[src/rtl/div_radix4_pkg.sv]
// Shared types and sizing helpers for the radix-4 divider.
package div_pkg;

  // Controller states: IDLE waits for a request, CALC iterates, FIX applies
  // signs, DONE presents the result strobe.
  typedef enum logic [1:0] {
    ST_IDLE = 2'd0,
    ST_CALC = 2'd1,
    ST_FIX  = 2'd2,
    ST_DONE = 2'd3
  } state_e;

  // Quotient digit chosen by one radix-4 iteration.
  typedef enum logic [1:0] {
    DIG_0 = 2'd0,
    DIG_1 = 2'd1,
    DIG_2 = 2'd2,
    DIG_3 = 2'd3
  } digit_e;

  // Iteration counter width: holds up to WIDTH/2 iterations without wrapping.
  function automatic int cnt_width(input int width);
    return $clog2(width / 32'sd2) + 32'sd1;
  endfunction

endpackage

[src/rtl/div_radix4_if.sv]
// Request/response bundle between a requester and the radix-4 divider.
interface div_radix4_if #(
  parameter int WIDTH = 32
);
  logic             pause;
  logic             flush;
  logic             en;
  logic             signed_op;
  logic [WIDTH-1:0] dividend;
  logic [WIDTH-1:0] divisor;
  logic             ready;
  logic             vout;
  logic [WIDTH-1:0] q;
  logic [WIDTH-1:0] r;

  modport master (
    output pause, flush, en, signed_op, dividend, divisor,
    input  ready, vout, q, r
  );

  modport slave (
    input  pause, flush, en, signed_op, dividend, divisor,
    output ready, vout, q, r
  );
endinterface

[src/rtl/div_radix4_lzc.sv]
// Leading-one detector: index of the most significant set bit plus a zero flag.
module div_radix4_lzc #(
  parameter int WIDTH = 32
) (
  input  logic [WIDTH-1:0]         i_val,
  output logic [$clog2(WIDTH)-1:0] o_msb,
  output logic                     o_zero
);
  localparam int IW = $clog2(WIDTH);

  // Scan upward so the highest set bit is the last one to win.
  always_comb begin
    o_msb  = '0;
    o_zero = ~|i_val;
    for (int i = 0; i < WIDTH; i++) begin
      o_msb = i_val[i] ? IW'(i) : o_msb;
    end
  end
endmodule

[src/rtl/div_radix4.sv]
// Radix-4 restoring divider (signed/unsigned) with early-out on the dividend's
// leading one, special-case bypass, stall (pause) and abort (flush).
module div_radix4
  import div_pkg::*;
#(
  parameter int WIDTH = 32
) (
  input  logic        clk,
  input  logic        reset_n,
  div_radix4_if.slave bus
);
  localparam int CW = cnt_width(WIDTH);
  localparam int IW = $clog2(WIDTH);
  localparam int PW = WIDTH + 2;

  // Registered state, operands and outputs
  state_e           r_state;
  logic             r_ready;
  logic             r_vout;
  logic [WIDTH-1:0] r_q;
  logic [WIDTH-1:0] r_r;
  logic [CW-1:0]    r_cnt;
  logic [PW-1:0]    r_pr;   // partial remainder
  logic [WIDTH-1:0] r_qd;   // dividend bits shift out of the top, digits in at the bottom
  logic [WIDTH-1:0] r_b;    // |divisor|
  logic [PW-1:0]    r_b3;   // 3*|divisor|
  logic             r_neg_q;
  logic             r_neg_r;

  // Combinational helpers
  state_e           w_state_next;
  logic             w_accept;
  logic             w_neg_a;
  logic             w_neg_b;
  logic             w_div0;
  logic             w_ovf;
  logic             w_zero;
  logic             w_special;
  logic [WIDTH-1:0] w_mag_a;
  logic [WIDTH-1:0] w_mag_b;
  logic [WIDTH-1:0] w_a_norm;
  logic [IW-1:0]    w_msb;
  logic [IW-1:0]    w_shamt;
  logic [CW-1:0]    w_n;
  logic [PW-1:0]    w_b3;
  logic [PW+1:0]    w_pr_sh;
  logic [PW+2:0]    w_d1;
  logic [PW+2:0]    w_d2;
  logic [PW+2:0]    w_d3;
  digit_e           w_digit;
  logic [PW-1:0]    w_pr_next;

  div_radix4_lzc #(.WIDTH(WIDTH)) u_lzc (
    .i_val  (w_mag_a),
    .o_msb  (w_msb),
    .o_zero (w_zero)
  );

  // Operand magnitudes, special-case detection and normalisation at accept.
  always_comb begin
    w_accept  = bus.en & r_ready & ~bus.pause;
    w_neg_a   = bus.signed_op & bus.dividend[WIDTH-1];
    w_neg_b   = bus.signed_op & bus.divisor[WIDTH-1];
    w_mag_a   = w_neg_a ? (~bus.dividend + WIDTH'(1'b1)) : bus.dividend;
    w_mag_b   = w_neg_b ? (~bus.divisor + WIDTH'(1'b1)) : bus.divisor;
    w_div0    = ~|bus.divisor;
    w_ovf     = bus.signed_op & (bus.dividend == {1'b1, {(WIDTH-1){1'b0}}}) & (&bus.divisor);
    w_special = w_div0 | w_ovf | w_zero;
    // Even shift so the top bit pair of the normalised dividend is nonzero.
    w_shamt   = (IW'(WIDTH - 1) - w_msb) & ~IW'(1'b1);
    w_a_norm  = w_mag_a << w_shamt;
    w_n       = CW'(w_msb[IW-1:1]) + CW'(1'b1);
    w_b3      = {2'b00, w_mag_b} + {1'b0, w_mag_b, 1'b0};
  end

  // One radix-4 step: pick the largest multiple of b not exceeding 4*pr+bits.
  always_comb begin
    w_pr_sh   = {r_pr, r_qd[WIDTH-1:WIDTH-2]};
    w_d1      = {1'b0, w_pr_sh} - {5'b00000, r_b};
    w_d2      = {1'b0, w_pr_sh} - {4'b0000, r_b, 1'b0};
    w_d3      = {1'b0, w_pr_sh} - {3'b000, r_b3};
    w_digit   = DIG_0;
    w_pr_next = PW'(w_pr_sh);
    if (!w_d3[PW+2]) begin
      w_digit   = DIG_3;
      w_pr_next = PW'(w_d3);
    end else if (!w_d2[PW+2]) begin
      w_digit   = DIG_2;
      w_pr_next = PW'(w_d2);
    end else if (!w_d1[PW+2]) begin
      w_digit   = DIG_1;
      w_pr_next = PW'(w_d1);
    end else begin
      w_digit   = DIG_0;
      w_pr_next = PW'(w_pr_sh);
    end
  end

  // Next-state logic; flush beats pause, pause beats normal progress.
  always_comb begin
    w_state_next = r_state;
    case (r_state)
      ST_IDLE: begin
        if (w_accept) begin
          w_state_next = w_special ? ST_DONE : ST_CALC;
        end else begin
          w_state_next = ST_IDLE;
        end
      end
      ST_CALC: begin
        if (r_cnt == CW'(1'b1)) begin
          w_state_next = ST_FIX;
        end else begin
          w_state_next = ST_CALC;
        end
      end
      ST_FIX:  w_state_next = ST_DONE;
      ST_DONE: w_state_next = ST_IDLE;
      default: w_state_next = ST_IDLE;
    endcase
    if (bus.flush) begin
      w_state_next = ST_IDLE;
    end else if (bus.pause) begin
      w_state_next = r_state;
    end else begin
      w_state_next = w_state_next;
    end
  end

  // State register with registered ready/vout decoded from the next state.
  always_ff @(posedge clk or negedge reset_n) begin
    if (!reset_n) begin
      r_state <= ST_IDLE;
      r_ready <= 1'b1;
      r_vout  <= 1'b0;
    end else begin
      r_state <= w_state_next;
      r_ready <= (w_state_next == ST_IDLE);
      r_vout  <= (w_state_next == ST_DONE);
    end
  end

  // Datapath: operand capture, iteration, sign fix-up and result registers.
  always_ff @(posedge clk or negedge reset_n) begin
    if (!reset_n) begin
      r_cnt   <= '0;
      r_pr    <= '0;
      r_qd    <= '0;
      r_b     <= '0;
      r_b3    <= '0;
      r_neg_q <= 1'b0;
      r_neg_r <= 1'b0;
      r_q     <= '0;
      r_r     <= '0;
    end else if (bus.flush) begin
      r_cnt <= '0;
    end else if (bus.pause) begin
      r_cnt <= r_cnt;
    end else begin
      case (r_state)
        ST_IDLE: begin
          if (w_accept) begin
            r_b     <= w_mag_b;
            r_b3    <= w_b3;
            r_pr    <= '0;
            r_qd    <= w_a_norm;
            r_cnt   <= w_n;
            r_neg_q <= w_neg_a ^ w_neg_b;
            r_neg_r <= w_neg_a;
            if (w_div0) begin
              r_q <= '1;
              r_r <= bus.dividend;
            end else if (w_ovf) begin
              r_q <= bus.dividend;
              r_r <= '0;
            end else if (w_zero) begin
              r_q <= '0;
              r_r <= '0;
            end else begin
              r_q <= r_q;
            end
          end else begin
            r_cnt <= r_cnt;
          end
        end
        ST_CALC: begin
          r_pr  <= w_pr_next;
          r_qd  <= {r_qd[WIDTH-3:0], w_digit};
          r_cnt <= r_cnt - CW'(1'b1);
        end
        ST_FIX: begin
          r_q <= r_neg_q ? (~r_qd + WIDTH'(1'b1)) : r_qd;
          r_r <= WIDTH'(r_neg_r ? (~r_pr + PW'(1'b1)) : r_pr);
        end
        ST_DONE: r_cnt <= r_cnt;
        default: r_cnt <= '0;
      endcase
    end
  end

  assign bus.ready = r_ready;
  assign bus.vout  = r_vout;
  assign bus.q     = r_q;
  assign bus.r     = r_r;

endmodule

[src/flat_wrapper.sv]
// flat-port wrapper written by rule: the top's interface ports become plain ports
module div_radix4_flat import div_pkg::*;
#(
  parameter int WIDTH = 32
)
  (clk, reset_n, bus_pause, bus_flush, bus_en, bus_signed_op, bus_dividend, bus_divisor, bus_ready, bus_vout, bus_q, bus_r);
  div_radix4_if #(.WIDTH(WIDTH)) bus_i ();
  input  logic clk;
  input  logic reset_n;
  input wire logic [$bits(bus_i.pause)-1:0] bus_pause;
  input wire logic [$bits(bus_i.flush)-1:0] bus_flush;
  input wire logic [$bits(bus_i.en)-1:0] bus_en;
  input wire logic [$bits(bus_i.signed_op)-1:0] bus_signed_op;
  input wire logic [$bits(bus_i.dividend)-1:0] bus_dividend;
  input wire logic [$bits(bus_i.divisor)-1:0] bus_divisor;
  output wire logic [$bits(bus_i.ready)-1:0] bus_ready;
  output wire logic [$bits(bus_i.vout)-1:0] bus_vout;
  output wire logic [$bits(bus_i.q)-1:0] bus_q;
  output wire logic [$bits(bus_i.r)-1:0] bus_r;
  assign bus_i.pause = bus_pause;
  assign bus_i.flush = bus_flush;
  assign bus_i.en = bus_en;
  assign bus_i.signed_op = bus_signed_op;
  assign bus_i.dividend = bus_dividend;
  assign bus_i.divisor = bus_divisor;
  assign bus_ready = bus_i.ready;
  assign bus_vout = bus_i.vout;
  assign bus_q = bus_i.q;
  assign bus_r = bus_i.r;
  div_radix4 #(.WIDTH(WIDTH)) u_core (.clk(clk), .reset_n(reset_n), .bus(bus_i));
endmodule
[config.mk]
export PLATFORM = ihp-sg13g2
export DESIGN_NAME = div_radix4_flat
export DESIGN_NICKNAME = d
export VERILOG_FILES = /design/src/rtl/div_radix4_pkg.sv /design/src/rtl/div_radix4_if.sv /design/src/rtl/div_radix4_lzc.sv /design/src/rtl/div_radix4.sv /design/src/flat_wrapper.sv
export SDC_FILE = /design/constraint.sdc
export NUM_CORES = 1
export LEC_CHECK = 0
export BUFFER_PORTS_ARGS = -buffer_cell sg13g2_buf_4
export CAP_MARGIN = 0
export CORE_UTILIZATION = 45
export CTS_CLUSTER_SIZE = 4
export DETAILED_ROUTE_END_ITERATION = 7
export PLACE_DENSITY = 0.73
export SLEW_MARGIN = 20
export SYNTH_ARGS = -nofsm -noshare
export SYNTH_HDL_FRONTEND = slang
export SYNTH_HIERARCHICAL = 1
export SYNTH_SLANG_ARGS = --single-unit
[constraint.sdc]
create_clock -name clk -period 5.5 [get_ports clk]
set_input_delay 0.825 -clock clk [delete_from_list [all_inputs] [get_ports clk]]
set_output_delay 0.825 -clock clk [all_outputs]
set_load 0.05 [all_outputs]
==> flow_summary.toml <==
[power_and_ir_drop]
swShare = 0.373
internal_power_mw = 5.96
comb_power_share = 0.443
power_mw = 9.51
cellLeakagePower_nw = 2730
p_switching_mw = 3.55
ir_drop_mv = 9.44
clkPwrFrac = 0.245
power_density_nw_per_um2 = 240
seq_power_share = 0.312

[clock_tree]
cts-buffers-inserted = 61
post-cts-setup-buffers = 0
cts.repair.resized = 0
cts.htree.levels = 3
clockRootBuffer = "buf_16"
clock-sinks = 206
clk_latency_ns = 0.28
postCtsHoldBufs = 0
clk_pin_slew_ns = 0.02
ctsLongestPathBuffers = 3
cts_tree = "done"

[sta]
layout_min_cycle_time_ns = 4.57
setup_ws_ns = 0.932
skew_ns = 0.00797
rsz0062_at_grt = "false"
max_freq_mhz = 219
drv_fanout = 0
slew_viol_final = 0
whs_ns = 0.282
finalSetupTns_ns = 0
fin_crit_sh = 0.831
setup_viol = 0
hold_violations = 0
slew_headroom = 0.714
worst_pin_slew_ns = 0.718

[critical_path]
crit_path_end_kind = "flip-flop"
cp-start-kind = "input pin"
crit_type = "in -> reg"
arrival_ns = 4.71
cp_max_fo = 8
worstPathRequired_ns = 5.64

[synthesis]
yosys_warnings = 5
syn_area_um2 = 36500
synth_area_per_cell_um2 = 12.5
syn_nets = 2983
syn_inst = 2913

[floorplan]
fp.dieH_um = 320
row_count = 74
die_area_um2 = 102000
coreArea_um2 = 79500
start_util = 0.459
die_w_um = 320
io-pin-count = 136
taps = 0

[outcome]
status = "finished, final reports clean"

[detailed_routing]
drcViolationCount = 0
viasPerCell = 6.83
wl_per_cell_um = 28.4
drt-pass1-iter-count = 5
vias = 20400
first_iter_violations = 1665
final_antenna_net_count = 0
routed_wl_mm = 85.1

[cells_and_area]
layout-drive-gt1-share = 0.0785
most-common-layout-cells = "o21ai_1 (414), nand2_1 (388), xnor2_1 (243)"
fin_util = 0.499
design_area_um2 = 39700
areaGrowthSynthToFinish_pct = 8.72
final_common_cell = "o21ai_1"
fillers = 4666
n_antenna_cell = 0
finalNetCount = 3060
fin_cells = 2993

[global_routing]
track_usage = 0.106
grt_pass1_vias = 19300
overflow = 0
grt_pass1_wl_mm = 131
antenna_found_initial = 0
grt_max_degree = 9

[run]
maxCapViolations = 0

[worst_hold_path]
min_path_type = "reg -> reg"

[placed_design]
place_congestion = 0.527
dp_slack_ns = 0.753
place_hpwl_mm = 70.2
place_inst = 2927
place_area_um2 = 36700
port_buffers = 135
-- state kept, by name, indices dropped and copies added (netlist names) --
register          count
u_core/bus.ready      1
u_core/r_neg_q        1
u_core/r_neg_r        1
u_core/r_qd          32
u_core/r_state        2
u_core/r_pr          34
u_core/bus.q         32
u_core/r_b3          33
u_core/r_b           32
u_core/bus.r         32
u_core/bus.vout       1
u_core/r_cnt          5
-- metal layers --
metal / wire, um / vias up / track usage
Metal5: 170 / - / 0
Metal4: 5810 / 25 / 0.00586
Metal3: 39400 / 951 / 0.177
Metal2: 39700 / 9437 / 0.250
Metal1: - / 10000 / -
-- power groups by stage --
stage	Sequential (mW)	Combinational [mW]	Clock [mW]
floorplan	2.71	3.61	0
global placement	2.95	4.00	0
detailed placement	2.97	4.10	0
CTS	2.96	4.13	2.34
global route	3.01	4.62	2.41
finish	2.96	4.21	2.33
-- worst paths after layout --
path | startpoint | end | slack [ns] | depth (start not counted)
worst max-delay path | bus_dividend[0] | u_core/bus.q[10]$_DFFE_PN0P_ | 0.93 | 22
worst min-delay path | u_core/bus.q[14]$_DFFE_PN0P_ | u_core/bus.q[14]$_DFFE_PN0P_ | 0.28 | 2
worst max register to register | u_core/r_qd[31]$_DFFE_PN0P_ | u_core/r_pr[1]$_DFFE_PN0P_ | 1.67 | 19
worst min register to register | u_core/bus.q[14]$_DFFE_PN0P_ | u_core/bus.q[14]$_DFFE_PN0P_ | 0.28 | 2
max in group asynchronous | reset_n | u_core/r_b[0]$_DFFE_PN0P_ | 3.42 | 6
min in group asynchronous | reset_n | u_core/bus.r[2]$_DFFE_PN0P_ | 1.00 | 2
-- cell type report --
class                      instances  area, um^2  share of cell area
multi-input combinational       2201       22100               0.558
sequential                       206       10100               0.254
timing repair buffer             370        3670              0.0924
clock buffer                      65        2950              0.0743
clock inverter                     1        7.26            0.000183
inverter                         150         826              0.0208
-- worst max-delay path, stage by stage --
cell and delay (ns):
buf_4 0.09, nor4_2 0.25, nand4_1 0.42, nor4_2 0.27, nand3b_1 0.18, nor4_1 0.20
nand2b_1 0.17, or3_1 0.23, nand2_1 0.07, xnor2_1 0.15, nor4_2 0.09, nand4_1 0.06
buf_1 0.15, nor3_2 0.07, or3_1 0.15, and2_2 0.09, o21ai_1 0.48, buf_2 0.25
buf_1 0.17, buf_1 0.15, nand2_1 0.10, o21ai_1 0.06
Note: power is estimated with default switching activity, not from simulation.
